### config.mk
export PLATFORM = asap7
export DESIGN_NAME = seg_shift_out
export DESIGN_NICKNAME = d
export VERILOG_FILES = /design/src/rtl/seg_pkg.sv /design/src/rtl/seg_sr_tick.sv /design/src/rtl/seg_shift_out.sv
export SDC_FILE = /design/constraint.sdc
export NUM_CORES = 1
export LEC_CHECK = 0
export ABC_AREA = 1
export BUFFER_PORTS_ARGS = -buffer_cell BUFx4_ASAP7_75t_R
export CAP_MARGIN = 10
export CELL_PAD_IN_SITES_DETAIL_PLACEMENT = 0
export CELL_PAD_IN_SITES_GLOBAL_PLACEMENT = 1
export CORE_MARGIN = 3
export CORE_UTILIZATION = 50
export CORNER = BC
export DETAILED_ROUTE_END_ITERATION = 8
export GPL_TIMING_DRIVEN = 0
export PLACE_DENSITY = 0.82
export SYNTH_ARGS = -nofsm -noshare
export SYNTH_HDL_FRONTEND = slang
export SYNTH_SLANG_ARGS = --single-unit
export TNS_END_PERCENT = 30
### constraint.sdc
# times in ps, capacitances in fF
create_clock -name clk -period 315 [get_ports clk]
set_clock_uncertainty 10 [all_clocks]
set_input_delay 15.75 -clock clk [delete_from_list [all_inputs] [get_ports clk]]
set_output_delay 15.75 -clock clk [all_outputs]
set_load 1 [all_outputs]
### src/rtl/seg_pkg.sv
// seg_pkg: shared state encoding and segment bit positions for the seven-segment path
package seg_pkg;
  localparam logic [1:0] IDLE = 2'd0, LOW = 2'd1, HIGH = 2'd2, LATCH = 2'd3;
  localparam int SEG_W = 8;
  localparam int SEG_A = 0, SEG_B = 1, SEG_C = 2, SEG_D = 3, SEG_E = 4, SEG_F = 5, SEG_G = 6, SEG_DP = 7;
endpackage

### src/rtl/seg_sr_tick.sv
// seg_sr_tick: serial-clock divider, pulses tick_o on the last of every DIV cycles
module seg_sr_tick #(
  parameter int DIV = 4
) (
  input  logic clk,
  input  logic rst_n,
  input  logic clr_i,
  output logic tick_o
);
  localparam int W = DIV > 1 ? $clog2(DIV) : 1;
  logic [W-1:0] cnt_q, cnt_d;
  assign tick_o = cnt_q == W'(DIV - 1);
  always_comb cnt_d = (clr_i || tick_o) ? '0 : cnt_q + 1'b1;
  always_ff @(posedge clk or negedge rst_n)
    if (!rst_n) cnt_q <= '0;
    else cnt_q <= cnt_d;
endmodule

### src/rtl/seg_shift_out.sv
// seg_shift_out: serialises a segment pattern MSB first into an external 595-style shift register
module seg_shift_out
  import seg_pkg::*;
#(
  parameter int WIDTH       = SEG_W,
  parameter int DIV         = 4,
  parameter int INVERT      = 0,
  parameter int REFRESH_CYC = 0
) (
  input  logic             clk,
  input  logic             rst_n,
  input  logic [WIDTH-1:0] seg_in,
  input  logic             seg_valid,
  output logic             seg_ready,
  output logic             sr_data,
  output logic             sr_clk,
  output logic             sr_latch,
  output logic             sr_oe_n,
  output logic             busy
);
  localparam int BW = $clog2(WIDTH);
  localparam int RW = REFRESH_CYC > 1 ? $clog2(REFRESH_CYC) : 1;
  localparam logic [RW-1:0] REF_MAX = RW'(REFRESH_CYC > 0 ? REFRESH_CYC - 1 : 0);
  logic [1:0] state_q, state_d;
  logic [WIDTH-1:0] shadow_q, shadow_d;
  logic [BW-1:0] bit_q, bit_d;
  logic [RW-1:0] ref_q, ref_d;
  logic ready_q, ready_d, data_q, data_d, sck_q, sck_d, lat_q, lat_d, oe_n_q, oe_n_d;
  logic tick, idle, accept, refresh, start;
  seg_sr_tick #(.DIV(DIV)) u_tick (
    .clk    (clk),
    .rst_n  (rst_n),
    .clr_i  (idle),
    .tick_o (tick)
  );
  always_comb begin
    idle     = state_q == IDLE;
    accept   = idle && seg_valid;
    refresh  = idle && REFRESH_CYC != 0 && ref_q == REF_MAX;
    start    = accept || refresh;
    state_d  = start ? LOW :
               (!tick || idle) ? state_q :
               state_q == LOW ? HIGH :
               state_q == HIGH ? (bit_q == '0 ? LATCH : LOW) : IDLE;
    shadow_d = accept ? seg_in ^ {WIDTH{1'(INVERT)}} : shadow_q;
    bit_d    = start ? BW'(WIDTH - 1) :
               (state_q == HIGH && tick && bit_q != '0) ? bit_q - 1'b1 : bit_q;
    ref_d    = start ? '0 : (idle && REFRESH_CYC != 0 && ref_q != REF_MAX) ? ref_q + 1'b1 : ref_q;
    // outputs are registered from the next state so they change on the edge entering it
    ready_d  = state_d == IDLE;
    sck_d    = state_d == HIGH;
    lat_d    = state_d == LATCH;
    data_d   = state_d == LOW ? shadow_d[bit_d] : data_q;
    oe_n_d   = (state_q == LATCH && tick) ? 1'b0 : oe_n_q;
  end
  always_ff @(posedge clk or negedge rst_n)
    if (!rst_n) begin
      state_q  <= IDLE;
      shadow_q <= '0;
      bit_q    <= '0;
      ref_q    <= '0;
      ready_q  <= 1'b1;
      data_q   <= 1'b0;
      sck_q    <= 1'b0;
      lat_q    <= 1'b0;
      oe_n_q   <= 1'b1;
    end else begin
      state_q  <= state_d;
      shadow_q <= shadow_d;
      bit_q    <= bit_d;
      ref_q    <= ref_d;
      ready_q  <= ready_d;
      data_q   <= data_d;
      sck_q    <= sck_d;
      lat_q    <= lat_d;
      oe_n_q   <= oe_n_d;
    end
  assign seg_ready = ready_q;
  assign busy      = ~ready_q;
  assign sr_data   = data_q;
  assign sr_clk    = sck_q;
  assign sr_latch  = lat_q;
  assign sr_oe_n   = oe_n_q;
endmodule

-- Word level (Yosys, flattened, before mapping)
Cells that the tools add are included.
- flip-flop bits (word level): 20
- bits of input ports: 11
- output and inout port bits: 6
- logic and storage cells: 42
- $add $sub $neg: 2
- magnitude comparators: 1
- eq/ne operators: 7
- multiplexer cells: 11
- bitwise operators: 1
- reductions and logical operators: 11
- operator list (operator ; number):
    $mux 2 ; 6
    $eq 2x2->1 const B ; 5
    $mux 8 ; 1
    $mux 3 ; 2
    $eq 2x1->1 const B ; 2
    $logic_and 1x1->1 ; 4
    $logic_not 2->1 ; 2
    $lt 3x4->1 const B ; 1
    $bmux 1 s3 ; 1
    $logic_not 3->1 ; 1
    $reduce_bool 3->1 ; 1
    $sub 3x1->3 const B ; 1
    $add 2x1->2 const B ; 1
    $logic_or 1x1->1 ; 2
    $logic_not 1->1 ; 1
    $mux 1 ; 1
    $not 1->1 ; 1

-- Longest topological paths before layout
Gate-level depths: netlist (run 1).
- depth in word-level cells: 7
- mapped depth: 11
- depth with buffers taken out: 10

-- Modules after synthesis
Synthesis (run 1) repeated with hierarchy kept, for this count alone.
- cells, all modules: 108
- area, all modules: 16.388 sq um
- by module, submodules not included (module ; times used ; cells an instance ; area an instance (sq um)):
    seg_shift_out ; 1 ; 99 ; 14.944
    seg_sr_tick ; 1 ; 9 ; 1.443

-- Worst setup path before layout (run 1)
OpenSTA, ideal clock, no wires.
- kind: reg-to-reg
- start: reg state_q[0]
- end: reg data_q (netlist: sr_data)
- setup time: 15.0 ps
- arrival time: 170.6 ps
- required time: 290.0 ps
- slack: 119.4 ps
- stages on the path, launching flop included: 10
- clock period less this slack: 195.6 ps
- cell sequence: DFFASRHQNx1 > INVx3 > NOR2x2 > NAND2x1 > OAI21x1 > NAND2x1 > NOR2x2 > NAND3x1 > AOI21x1 > AOI21x1
- word-level cells in the longest chain between the ends: 7
- elaborated cells on any way between the ends: 17
- those cells by class: eq/ne (3); mux (9); reduce/logical (5)
- ends and longest elaborated chain (item ; line ; RTL):
    from (decl) ; seg_shift_out.sv:24 ; logic [1:0] state_q, state_d;
    from (signal assigned) ; seg_shift_out.sv:68 ; state_q <= state_d;
    $eq 2x2->1 ; seg_shift_out.sv:44, seg_shift_out.sv:47 ;
    $logic_and 1x1->1 (2 in a row) ; seg_shift_out.sv:47 ; (state_q == HIGH && tick && bit_q != '0) ? bit_q - 1'b1 : bit_q;
    $mux 3 ; seg_shift_out.sv:47 ;
    $mux 3 ; seg_shift_out.sv:46 ; bit_d = start ? BW'(WIDTH - 1) :
    $bmux 1 s3 ; seg_shift_out.sv:53 ; data_d = state_d == LOW ? shadow_d[bit_d] : data_q;
    $mux 1 (not written as such) ; seg_shift_out.sv:53 ;
    to (signal assigned) ; seg_shift_out.sv:73 ; data_q <= data_d;
    to (decl) ; seg_shift_out.sv:28 ; logic ready_q, ready_d, data_q, data_d, sck_q, sck_d, lat_q, lat_d, oe_n_q, oe_n_d;
Several ways; a longest one is shown, not always the timed one. The select of a mux whose other input is x is not followed.
A chain may end at the register's enable or synchronous reset.

-- Worst setup path after layout (run 1)
- start: reg u_tick.cnt_q[0]
- end: reg data_q (netlist: sr_data)
- word-level cells in the longest chain between the ends: 7
- elaborated cells on any way between the ends: 12
- those cells by class: eq/ne (2); mux (6); reduce/logical (4)
- ends and longest elaborated chain (item ; line ; RTL):
    from (decl) ; seg_sr_tick.sv:11 ; logic [W-1:0] cnt_q, cnt_d;
    from (signal assigned) ; seg_sr_tick.sv:16 ; else cnt_q <= cnt_d;
    $eq 2x2->1 ; seg_sr_tick.sv:12 ; assign tick_o = cnt_q == W'(DIV - 1);
    $logic_and 1x1->1 (2 in a row) ; seg_shift_out.sv:47 ;
    $mux 3 ; seg_shift_out.sv:47 ;
    $mux 3 ; seg_shift_out.sv:46 ;
    via bit_d[0] ; seg_shift_out.sv:26 ; logic [BW-1:0] bit_q, bit_d;
    $bmux 1 s3 ; seg_shift_out.sv:53 ;
    $mux 1 (not written as such) ; seg_shift_out.sv:53 ;
The timed path passes the listed nets, and every way through them passes these cells. The select of a mux whose other input is x is not followed.

==> results by group, run 1 <==
Pwr
  • Maximum VDD drop: 11.5 mV
  • LEAKAGE: 10.8 nW
  • Cell Pwr Density: 24400 mW/mm2
  • Logic pwr share: 0.565
  • Clock power share: 0.080
  • Flop pwr share: 0.355
  • Net Sw Power: 229 uW
  • Switching part of the total: 0.439
  • Internal power: 292 uW

Finish
  • Layout Area Growth over Synthesis: 27.9%
  • # nets final: 171
  • Share of cells above drive strength 1: 0.392
  • Finished Core Util: 0.691
  • # diodes: 0

STA
  • Worst slew pin tran: 70.7 ps
  • Post-route setup slack: 105 ps
  • Tmin final: 210 ps
  • Crit share post-route: 0.667
  • Slew headroom: 0.779
  • # setup viols final: 0
  • Final slew viol count: 0
  • RSZ-0062 raised after global routing: false
  • FMAX: 4760 MHz
  • Fin. Hold Viols: 0
  • Setup TNS: 0 ps

Worst hold path
  • Hold WC Path Type: input port to flop

Outcome
  • Status: finished, final reports clean

Clock network
  • Sink Count: 20
  • CTS tree: done
  • Skew-Pair Late Insertion Delay: 34 ps
  • CTS Root Cell: BUFx2
  • CTS Buf Count: 3
  • Clock transition at the registers of the reported paths: 25 ps
  • Post-cts sizing count: 0
  • Number of H-tree levels: 1
  • Clk buf depth: 2

Routing
  • DRT iter0 DRCs: 12
  • Drt first pass iters: 3
  • DR DRC count: 0
  • Final WL: 292 um
  • Vias: 1021
  • Via/cell ratio: 5.16
  • Post-route ant nets: 0
  • Routed len/inst: 1.47 um

Yosys
  • Post-synthesis sequential element count: 20
  • Top cell type's share of synthesized area: 0.454
  • Async SR Flop Fraction: 1.00
  • Synthesis warning total: 1
  • Post-Syn Area: 16.7 um2
  • Register area share after synthesis: 0.454
  • Synth area leader: DFFASRHQNx1
  • Top post-synthesis cells by area: DFFASRHQNx1 (45%), NAND2x1 (6.8%), AOI21x1 (5.6%), NOR2x2 (4.4%), OAI21x1 (4.2%)
  • Post-Synthesis Cells: about 110
  • Syn Area/Cell: 0.153 um2
  • Top-count cell post-synth: DFFASRHQNx1
  • Ys flop type: DFFASRHQNx1
  • Distinct cell type count after synthesis: 25
  • Post-synth top cells: DFFASRHQNx1 (20), NAND2x1 (13), INVx1 (12), AOI21x1 (8)

Die
  • Initial Util: 0.540
  • # rows: 20
  • IO Pins: 17
  • Die span in x: 11.8 um
  • Core area: 30.9 um2
  • Die height: 11.8 um
  • DIE AREA: ~140 um2

Critical path
  • Critical path fanouts, max: 7
  • Crit. End Element: flop
  • CP startpoint kind: flop
  • Slowest stage delay, CP: 56 ps
  • Critical path data required time: between 300 and 400 ps
  • Arr. time, crit path: 224 ps
  • CP cell instances: NOR2x2, INVx2, OAI21x1, NAND2x2, INVx4, NAND2x2, NAND2x1, AOI21x1, OAI21x1, AOI21x1
  • Crit Path Category: flop to flop
  • Slowest cell on the critical path: DFFASRHQNx1

Job
  • Max-cap violations: 0

Global routing
  • Largest net degree at the start of global routing: 21
  • Global-route wire length before repair: ~470 um
  • GRT Total Usage: 0.0268
  • GRT Residual Overflow: 0
  • Vias in the first global route: 1034

Place
  • Hpwl dp: about 230 um
  • Port Buffer Count: 16
  • GPL Wtd Cong: 0.474
  • Place WS: 108 ps
==> cell families (layout without fill, tap and decap cells) <==
kind of cell           Yosys count  after routing  share of synthesized area
DFF                             20             20                      0.454
AOI/OAI and AO/OA               23             23                      0.154
buffers and inverters           22             52                     0.0908
other                            1             20                    0.00262
and+or+nand+nor                 43             43                      0.299
==> cell type report <==
| class | instances | area (um2) |
|---|---|---|
| multi-input combinational | 66 | 7.55 |
| inverter | 20 | 1.11 |
| tap | 40 | 1.17 |
| fill | 152 | 9.56 |
| timing repair buffer | 27 | 2.43 |
| buffer | 2 | 0.408 |
| clock buffer | 3 | 0.219 |
| tie | 20 | 0.875 |
| sequential | 20 | 7.58 |
==> critical path, delay by kind of cell, from the launching register on <==
kind,cells,cell delay (ps)
AO/OA/AOI/OAI,4,42
buffers and inverters,2,24
flip-flops,1,56
AND/OR/NAND/NOR,4,64
==> final timing paths <==
check | startpoint | endpoint | slack (ps) | depth (start not counted)
max reg2reg | u_tick.cnt_q[0] | sr_data | 105 | 10
max in group asynchronous | rst_n | seg_ready | 251 | 3
min reg2reg | shadow_q[4] | shadow_q[4] | 29 | 1
max | u_tick.cnt_q[0] | sr_data | 105 | 10
min in group asynchronous | rst_n | state_q[1] | 2 | 3
min | seg_valid | shadow_q[6] | 1 | 5
==> power by group through the flow <==
stage	logic, mW	clock network [mW]	registers, mW
after global routing	0.309	0.0443	0.187
after detailed placement	0.293	0	0.189
after CTS	0.297	0.0421	0.185
after global placement	0.289	0	0.188
after floorplan	0.249	0	0.187
final	0.294	0.0415	0.185
==> state kept, by name, summed over array words and instances (netlist names) <==
name / flops
sr_clk: 1
sr_data: 1
bit_q: 3
u_tick.cnt_q: 2
seg_ready: 1
sr_oe_n: 1
state_q: 2
shadow_q: 8
sr_latch: 1
==> per-layer routing <==
metal,global-route usage,vias up,wire length [um]
M6,0,0,0
M3,0.0504,28,135
M2,0.0511,560,111
M5,0.0162,0,24
M4,0.0145,15,22
M7,0,-,0
M1,-,418,-
==> metrics by stage <==
| stage | area, um2 | instances | hold slack (ps) | power (mW) |
|---|---|---|---|---|
| 2_1_floorplan | 17.5 | 128 | -20.0 | 0.436 |
| 3_3_place_gp | 20.3 | 184 | 15.0 | 0.477 |
| 3_5_place_dp | 20.3 | 184 | 14.8 | 0.482 |
| 4_1_cts | 21.3 | 198 | 0.650 | 0.524 |
| 5_1_grt | 21.3 | 198 | 1.42 | 0.541 |
| 6_report | 21.3 | 198 | 1.32 | 0.521 |
==> cells in the final DEF (no fill, tap or decap), drive strengths merged <==
master,Yosys,layout
AO21,4,4
NAND3,6,6
OAI21,6,6
TIEHI,1,20
AND4,1,1
AND3,1,1
DFFASRHQN,20,20
OA21,4,4
AO22,1,1
INV,20,20
AOI21,8,8
NOR2,11,11
NAND2,15,15
BUF,2,32
AND2,6,6
OR4,2,2
NOR3,1,1
==> timing repair <==
action | 4_1_cts | 5_1_grt
setup buffers | 0 | 0
endpoints found under the setup margin | 0 | 0
hold endpoints to repair | 28 | 0
hold buffers | 11 | 0
Power figures use the tool's default switching activity.
==> inputs of run 2 (changes only) <==
--- a/config.mk
+++ b/config.mk
@@ -5,17 +5,17 @@
 export SDC_FILE = /design/constraint.sdc
 export NUM_CORES = 1
 export LEC_CHECK = 0
-export ABC_AREA = 1
+export ABC_AREA = 0
 export BUFFER_PORTS_ARGS = -buffer_cell BUFx4_ASAP7_75t_R
 export CAP_MARGIN = 10
 export CELL_PAD_IN_SITES_DETAIL_PLACEMENT = 0
 export CELL_PAD_IN_SITES_GLOBAL_PLACEMENT = 1
 export CORE_MARGIN = 3
-export CORE_UTILIZATION = 50
+export CORE_UTILIZATION = 46
 export CORNER = BC
 export DETAILED_ROUTE_END_ITERATION = 8
 export GPL_TIMING_DRIVEN = 0
-export PLACE_DENSITY = 0.82
+export PLACE_DENSITY = 0.77
 export SYNTH_ARGS = -nofsm -noshare
 export SYNTH_HDL_FRONTEND = slang
 export SYNTH_SLANG_ARGS = --single-unit
==> constraint.sdc (replaced) <==
# times in ps, capacitances in fF
create_clock -name clk -period 209 [get_ports clk]
set_clock_uncertainty 10 [all_clocks]
set_input_delay 10.45 -clock clk [delete_from_list [all_inputs] [get_ports clk]]
set_output_delay 10.45 -clock clk [all_outputs]
set_load 1 [all_outputs]
==> run 2 against run 1 <==
Effect of this change:
- the run now ends with negative setup slack unresolved
- hold slack improved by 6.2 ps
- critical path type unchanged
- synthesized cell count decreased by 11%
- critical path depth decreased by 3
- first-iteration DRC count increased by 130%
- sequential share of layout area decreased by 0.38 points
- non-clock buffer count increased by 15
- power increased by 51%
- clock-buffer cell count increased by 1
==> results by group, run 2 <==
Die
  • IO Pins: 17 (unchanged)
  • Die span in x: 11.8 um (+0.29%)
  • # rows: 20 (unchanged)
  • Initial Util: 0.498 (-0.0420)
  • DIE AREA: 140 um2 (+0.58%)
  • Die height: 11.8 um (+0.29%)
  • Core area: 31.2 um2 (+0.94%)

Routing
  • Vias: 1092 (+7.0%)
  • Routed len/inst: 1.47 um (-0.48%)
  • Via/cell ratio: 5.43 (+5.4%)
  • Drt first pass iters: 3 (unchanged)
  • DR DRC count: 0 (unchanged)
  • Final WL: 295 um (+1.0%)
  • DRT iter0 DRCs: 27 (+15)
  • Post-route ant nets: 0 (unchanged)

Pwr
  • Clock power share: 0.110 (+0.030)
  • Switching part of the total: 0.360 (-0.0793)
  • LEAKAGE: 11.5 nW (+6.0%)
  • Logic pwr share: 0.549 (-0.016)
  • Maximum VDD drop: 14.7 mV (+28%)
  • Net Sw Power: 282 uW (+23%)
  • Cell Pwr Density: 36300 mW/mm2 (+49%)
  • Flop pwr share: 0.341 (-0.014)
  • Internal power: 502 uW (+72%)

Yosys
  • Top post-synthesis cells by area: DFFASRHQNx1 (49%), NAND2x1 (6.8%), NAND3x2 (5.6%), OA21x2 (5.3%), AND2x2 (4.5%)
  • Synthesis warning total: 1 (unchanged)
  • Register area share after synthesis: 0.488 (+0.0337)
  • Top-count cell post-synth: DFFASRHQNx1
  • Distinct cell type count after synthesis: 25 (unchanged)
  • Post-Synthesis Cells: 97 (-11%)
  • Async SR Flop Fraction: 1.00 (unchanged)
  • Post-synth top cells: DFFASRHQNx1 (20), NAND2x1 (12), INVx1 (10), AND2x2 (8), OA21x2 (8)
  • Ys flop type: DFFASRHQNx1
  • Post-Syn Area: 15.5 um2 (-6.9%)
  • Post-synthesis sequential element count: 20 (unchanged)
  • Synth area leader: DFFASRHQNx1
  • Syn Area/Cell: 0.160 um2 (+4.6%)
  • Top cell type's share of synthesized area: 0.488 (+0.0337)

Finish
  • Multi-input gate area: 7.19 um2 (-4.8%)
  • Layout Area Growth over Synthesis: 38.8%
  • # diodes: 0 (unchanged)
  • # nets final: 173 (+1.2%)
  • Most frequent cells in the layout: DFFASRHQNx1 (20), TIEHIx1 (20), BUFx2 (19)
  • Non-Filler Instances: 201 (+1.5%)
  • Share of cells above drive strength 1: 0.497 (+0.104)
  • Register Area: 7.58 um2 (unchanged)
  • Post-Layout Inst Area: 21.6 um2 (+1.1%)
  • Max FFs per register: 8 (unchanged)
  • # fillers: 166 (+9.2%)
  • Finished Core Util: 0.692 (+0.00102)
  • Top reg by flops: shadow_q
  • Biggest regs: shadow_q x8, bit_q x3

Global routing
  • Global-route wire length before repair: 484 um (+3.4%)
  • GRT Residual Overflow: 0 (unchanged)
  • GRT Total Usage: 0.0275 (+0.000673)
  • Largest net degree at the start of global routing: 21 (unchanged)
  • Vias in the first global route: 1011 (-2.2%)

Critical path
  • CP startpoint kind: flop
  • CP dominant cell by count: AOI211x1
  • Critical path data required time: 223 ps (-106 ps)
  • Arr. time, crit path: 231 ps (+8 ps)
  • Crit. End Element: flop
  • CP cell instances: BUFx6f, OR3x2, OR4x2, NAND3x2, AOI211x1, AOI211x1, OA31x2
  • Crit Path Category: flop to flop
  • Critical path fanouts, max: 6 (-1)
  • Reg2reg setup slack: -9 ps (-114 ps)
  • Slowest stage delay, CP: 45 ps (-10 ps)
  • Slowest cell on the critical path: DFFASRHQNx1

Clock network
  • Skew-Pair Late Insertion Delay: 35 ps (about the same)
  • Number of H-tree levels: 1 (unchanged)
  • CTS Root Cell: BUFx2
  • Post-cts sizing count: 0 (unchanged)
  • Clock transition at the registers of the reported paths: 26 ps (+2 ps)
  • CTS Buf Count: 3 (unchanged)
  • Clk buf depth: 2 (unchanged)
  • CTS tree: done
  • Sink Count: 20 (unchanged)

STA
  • Final hold slack: 7.52 ps (+6.20 ps)
  • Slew headroom: 0.792 (+0.0132)
  • # setup viols final: 1 (+1)
  • Post-route setup slack: -8.76 ps (-114 ps)
  • RSZ-0062 raised after global routing: true
  • Worst slew pin tran: 66.5 ps (-4.22 ps)
  • Final slew viol count: 0 (unchanged)
  • FMAX: 4590 MHz (-3.6%)
  • Crit share post-route: 1.04 (+0.375)
  • Tmin final: 218 ps (+7.74 ps)
  • Fin. Hold Viols: 0 (unchanged)

Place
  • Port Buffer Count: 16 (unchanged)
  • Inst Count DP: 172 (-6.5%)
  • Hpwl dp: 223 um (-4.7%)
  • Place WS: -19.8 ps (-127 ps)
  • Area post-placement: 19.2 um2 (-5.7%)
  • GPL Wtd Cong: 0.486 (+2.5%)

Worst hold path
  • Hold WC Path Type: input port to flop

Job
  • Max-cap violations: 0 (unchanged)

Outcome
  • Status: complete, but fails checks
  • Failing checks: negative setup slack
-- run 2: cell count changes after synthesis, moves of 3 or more --
| cell | previous run | this run |
|---|---|---|
| AND5x1 | 0 | 4 |
| NOR2x2 | 5 | 0 |
| NOR2x1 | 6 | 2 |
| OR2x2 | 0 | 5 |
| NAND3x1 | 4 | 0 |
| INVx2 | 3 | 0 |
| INVx4 | 3 | 0 |
| OAI21x1 | 6 | 1 |
| AOI21x1 | 8 | 3 |
| OR3x2 | 0 | 3 |
| OA21x2 | 4 | 8 |
| AOI211x1 | 0 | 3 |
-- run 2: worst paths after layout --
kind                            start     endpoint  cells past startpoint
setup / recovery           state_q[1]      sr_data                      7
hold reg to reg               sr_oe_n      sr_oe_n                      2
hold / removal              seg_in[1]  shadow_q[1]                      4
max in group asynchronous       rst_n    seg_ready                      4
min in group asynchronous       rst_n  shadow_q[7]                      4
setup reg to reg           state_q[1]      sr_data                      7
-- run 2: stage by stage --
step / setup TNS [ps] / total power, mW
after global routing: -14.5 / 0.812
after CTS: -11.0 / 0.783
final: -8.76 / 0.784
after global placement: -19.8 / 0.651
after floorplan: -9.79 / 0.593
after detailed placement: -19.8 / 0.656
-- run 2: cell families (layout without fill, tap and decap cells) --
logic type	count (synthesis)	in the layout	synth area share
AOI/OAI and AO/OA	21	21	0.168
DFF	20	20	0.488
buffers and inverters	13	58	0.0469
other	1	20	0.00281
xor gates and xnor gates	1	1	0.0103
and+or+nand+nor	41	41	0.284
-- run 2: timing repair --
item,4_1_cts,5_1_grt
gates cloned,0,0
endpoints found under the setup margin,1,1
setup buffers,8,1
pin swaps,4,4
hold buffers,16,0
hold endpoints to repair,29,0
-- run 2: cell type report --
cell class | count | area share
timing repair buffer | 41 | 0.169
sequential | 20 | 0.351
inverter | 10 | 0.0203
multi-input combinational | 63 | 0.333
tap | 40 | 0.0541
tie | 20 | 0.0405
buffer | 3 | 0.0135
clock buffer | 4 | 0.0182
-- run 2: power groups by stage --
stage / Sequential, mW / Clock (mW) / Combinational [mW]
3_3_place_gp: 0.283 / 0 / 0.368
3_5_place_dp: 0.284 / 0 / 0.372
2_1_floorplan: 0.280 / 0 / 0.314
5_1_grt: 0.270 / 0.0913 / 0.450
6_report: 0.267 / 0.0860 / 0.431
4_1_cts: 0.267 / 0.0883 / 0.427
-- run 2: worst max-delay path, delay by kind of cell (launching register included) --
family	cells	cell delay, ps
compound gates	3	49
buf+inv	1	18
flops	1	45
simple gates	3	83
-- run 2: layer usage --
metal	up-vias	wire (um)	track usage
M1	433	-	-
M2	591	114	0.0602
M3	54	132	0.0469
M4	14	26	0.0110
M5	0	22	0.0182
M6	0	0	0
M7	-	0	0
==> inputs of run 3 (changes only) <==
--- a/config.mk
+++ b/config.mk
@@ -11,11 +11,12 @@
 export CELL_PAD_IN_SITES_DETAIL_PLACEMENT = 0
 export CELL_PAD_IN_SITES_GLOBAL_PLACEMENT = 1
 export CORE_MARGIN = 3
-export CORE_UTILIZATION = 46
+export CORE_UTILIZATION = 48
 export CORNER = BC
+export CTS_BUF_LIST = BUFx2_ASAP7_75t_R BUFx4_ASAP7_75t_R BUFx8_ASAP7_75t_R
 export DETAILED_ROUTE_END_ITERATION = 8
 export GPL_TIMING_DRIVEN = 0
-export PLACE_DENSITY = 0.77
+export PLACE_DENSITY = 0.79
 export SYNTH_ARGS = -nofsm -noshare
 export SYNTH_HDL_FRONTEND = slang
 export SYNTH_SLANG_ARGS = --single-unit
==> run 3 against run 2 <==
Effect of this change:
- critical endpoint unchanged
- setup slack better by 6.1 ps
- critical path depth is 1 lower
- hold slack lost 7.2 ps
- design area fell by 1.8%
- routed wire length down 2.0%
- the run still ends with negative setup slack unresolved
==> results by group, run 3 (same netlist as run 2, synthesis figures left out) <==
Worst hold path
  • Hold WC Path Type: input port to asynchronous set/reset pin

Critical path
  • Crit. End Element: flop
  • Family with the most delay on the worst path: simple AND/OR/NAND/NOR gates
  • Crit Path Category: flop to flop
  • Slowest cell on the critical path: DFFASRHQNx1
  • CP startpoint kind: flop
  • Critical path fanouts, max: 5 (-1)
  • Critical path data required time: 220 ps (-2 ps)
  • Worst R2R End: sr_data
  • Critical path buffer and inverter count: 0 (-1)
  • Slowest stage delay, CP: 51 ps (+5 ps)
  • Arr. time, crit path: 223 ps (-8 ps)
  • Reg2reg setup slack: -3 ps (+6 ps)
  • CP cell instances: OR3x2, OR3x2, NAND3x2, AOI211x1, AOI211x1, OA31x2
  • FF-to-FF Start: state_q[1]
  • R2r worst-path depth: 6 (-1)

STA
  • Final slew viol count: 0 (unchanged)
  • # setup viols final: 1 (unchanged)
  • Post-route setup slack: -2.66 ps (+6.10 ps)
  • Fin. Hold Viols: 0 (unchanged)
  • Crit share post-route: 1.01 (-0.0292)
  • Slew headroom: 0.794 (+0.00192)
  • Worst slew pin tran: 65.9 ps (-0.613 ps)
  • RSZ-0062 raised after global routing: true
  • FMAX: 4720 MHz (+2.9%)
  • Tmin final: 212 ps (-6.10 ps)

Routing
  • Vias: 1068 (-2.2%)
  • Routed len/inst: 1.47 um (+0.47%)
  • Post-route ant nets: 0 (unchanged)
  • Final WL: 289 um (-2.0%)
  • DR DRC count: 0 (unchanged)
  • Drt first pass iters: 3 (unchanged)
  • DRT iter0 DRCs: 14 (-48%)
  • Via/cell ratio: 5.45 (+0.30%)

Finish
  • # diodes: 0 (unchanged)
  • Layout Area Growth over Synthesis: 36.4%
  • Finished Core Util: 0.699 (+0.00745)
  • Most frequent cells in the layout: DFFASRHQNx1 (20), TIEHIx1 (20), BUFx2 (17)
  • Non-Filler Instances: 196 (-2.5%)
  • # fillers: 161 (-3.0%)
  • Biggest regs: shadow_q x8, bit_q x3
  • # nets final: 169 (-2.3%)
  • Max FFs per register: 8 (unchanged)
  • Top reg by flops: shadow_q
  • Share of cells above drive strength 1: 0.481 (-0.0161)

Die
  • Initial Util: 0.512 (+0.0144)
  • IO Pins: 17 (unchanged)
  • DIE AREA: 137 um2 (-2.1%)
  • # rows: 20 (unchanged)
  • Die height: 11.7 um (-1.0%)
  • Die span in x: 11.7 um (-1.0%)
  • Core area: 30.3 um2 (-2.8%)

Clock network
  • Clk buf depth: 2 (unchanged)
  • Skew-Pair Late Insertion Delay: 33 ps (about the same)
  • Sink Count: 20 (unchanged)
  • CTS Root Cell: BUFx2
  • CTS Buf Count: 3 (unchanged)
  • CTS tree: done
  • Number of H-tree levels: 1 (unchanged)
  • Clock transition at the registers of the reported paths: 24 ps (-2 ps)

Pwr
  • Cell Pwr Density: 35900 mW/mm2 (-1.2%)
  • Maximum VDD drop: 14.9 mV (+1.7%)
  • LEAKAGE: 11.0 nW (-4.6%)

Place
  • GPL Wtd Cong: 0.486 (unchanged)
  • Hpwl dp: 212 um (-5.0%)
  • Port Buffer Count: 16 (unchanged)
  • Inst Count DP: 172 (unchanged)

Global routing
  • Global-route wire length before repair: 474 um (-2.1%)
  • Vias in the first global route: 1060 (+4.8%)
  • GRT Total Usage: 0.0266 (-0.000862)
  • Largest net degree at the start of global routing: 21 (unchanged)
  • GRT Residual Overflow: 0 (unchanged)

Job
  • Max-cap violations: 0 (unchanged)

Outcome
  • Status: complete, but fails checks
  • Failing checks: negative setup slack
==> run 3: changes by cell type in the layout (fill, tap and decap cells not counted) <==
cell,delta
AO21x2,+1
BUFx4f,-1
BUFx2,-2
NAND3x1,+1
AO21x1,-1
BUFx3,-3
BUFx8,-1
BUFx6f,+1
==> run 3: power by group <==
part           internal [mW]  switching [mW]
clock network         0.0197          0.0417
registers              0.232          0.0341
logic                  0.227           0.206
total                  0.479           0.282
==> run 3: how the worst max path moves through the flow <==
stage | startpoint | slack [ps] | end | depth (start not counted)
after floorplan | state_q[1] | -10 | sr_data | 6
after global placement | state_q[1] | -19 | sr_data | 6
after detailed placement | state_q[1] | -19 | sr_data | 6
after CTS | state_q[1] | -0.9 | sr_data | 6
after global routing | state_q[1] | -10 | sr_data | 6
final | state_q[1] | -3 | sr_data | 6
==> run 3: through the flow <==
| step | hold slack [ps] | total power [mW] | TNS [ps] | instance area [um2] | setup WS, ps |
|---|---|---|---|---|---|
| 2_1_floorplan | -25.3 | 0.593 | -9.79 | 16.4 | -9.79 |
| 6_report | 0.335 | 0.761 | -2.66 | 21.2 | -2.66 |
| 3_3_place_gp | 9.69 | 0.651 | -19.4 | 19.2 | -19.4 |
| 4_1_cts | 0.278 | 0.762 | -0.921 | 21.2 | -0.921 |
| 5_1_grt | 0.195 | 0.789 | -10.5 | 21.2 | -10.5 |
| 3_5_place_dp | 9.58 | 0.654 | -18.9 | 19.2 | -18.9 |
==> run 3: routing by layer <==
metal | vias up | global-route usage | wire length (um)
M6 | 0 | 0 | 0
M7 | - | 0 | 0
M1 | 426 | - | -
M3 | 47 | 0.0454 | 125
M4 | 10 | 0.0125 | 28
M2 | 585 | 0.0596 | 115
M5 | 0 | 0.0138 | 20
==> run 3: worst reg2reg max path, stage by stage, from the launching register on <==
cell and delay (ps):
DFFASRHQNx1 51, OR3x2 32, OR3x2 33, NAND3x2 19
AOI211x1 17, AOI211x1 14, OA31x2 23
==> run 3: final cells by class <==
class                   count  area (um2)  area share
inverters                  10       0.437      0.0206
well taps                  40        1.17      0.0550
plain buffers               3       0.379      0.0179
clock buffers               3       0.219      0.0103
repair buffers             36        3.18       0.150
flip-flops and latches     20        7.58       0.358
tie cells                  20       0.875      0.0413
multi-input cells          64        7.36       0.347
==> run 3: timing repair <==
item                       in CTS  in global routing
hold endpoints to repair       28                  0
setup buffers                   6                  0
cloned                          1                  0
pin swaps                       3                  0
hold buffers                   14                  0
gates resized for setup         4                  0
setup endpoints to repair       1                  1
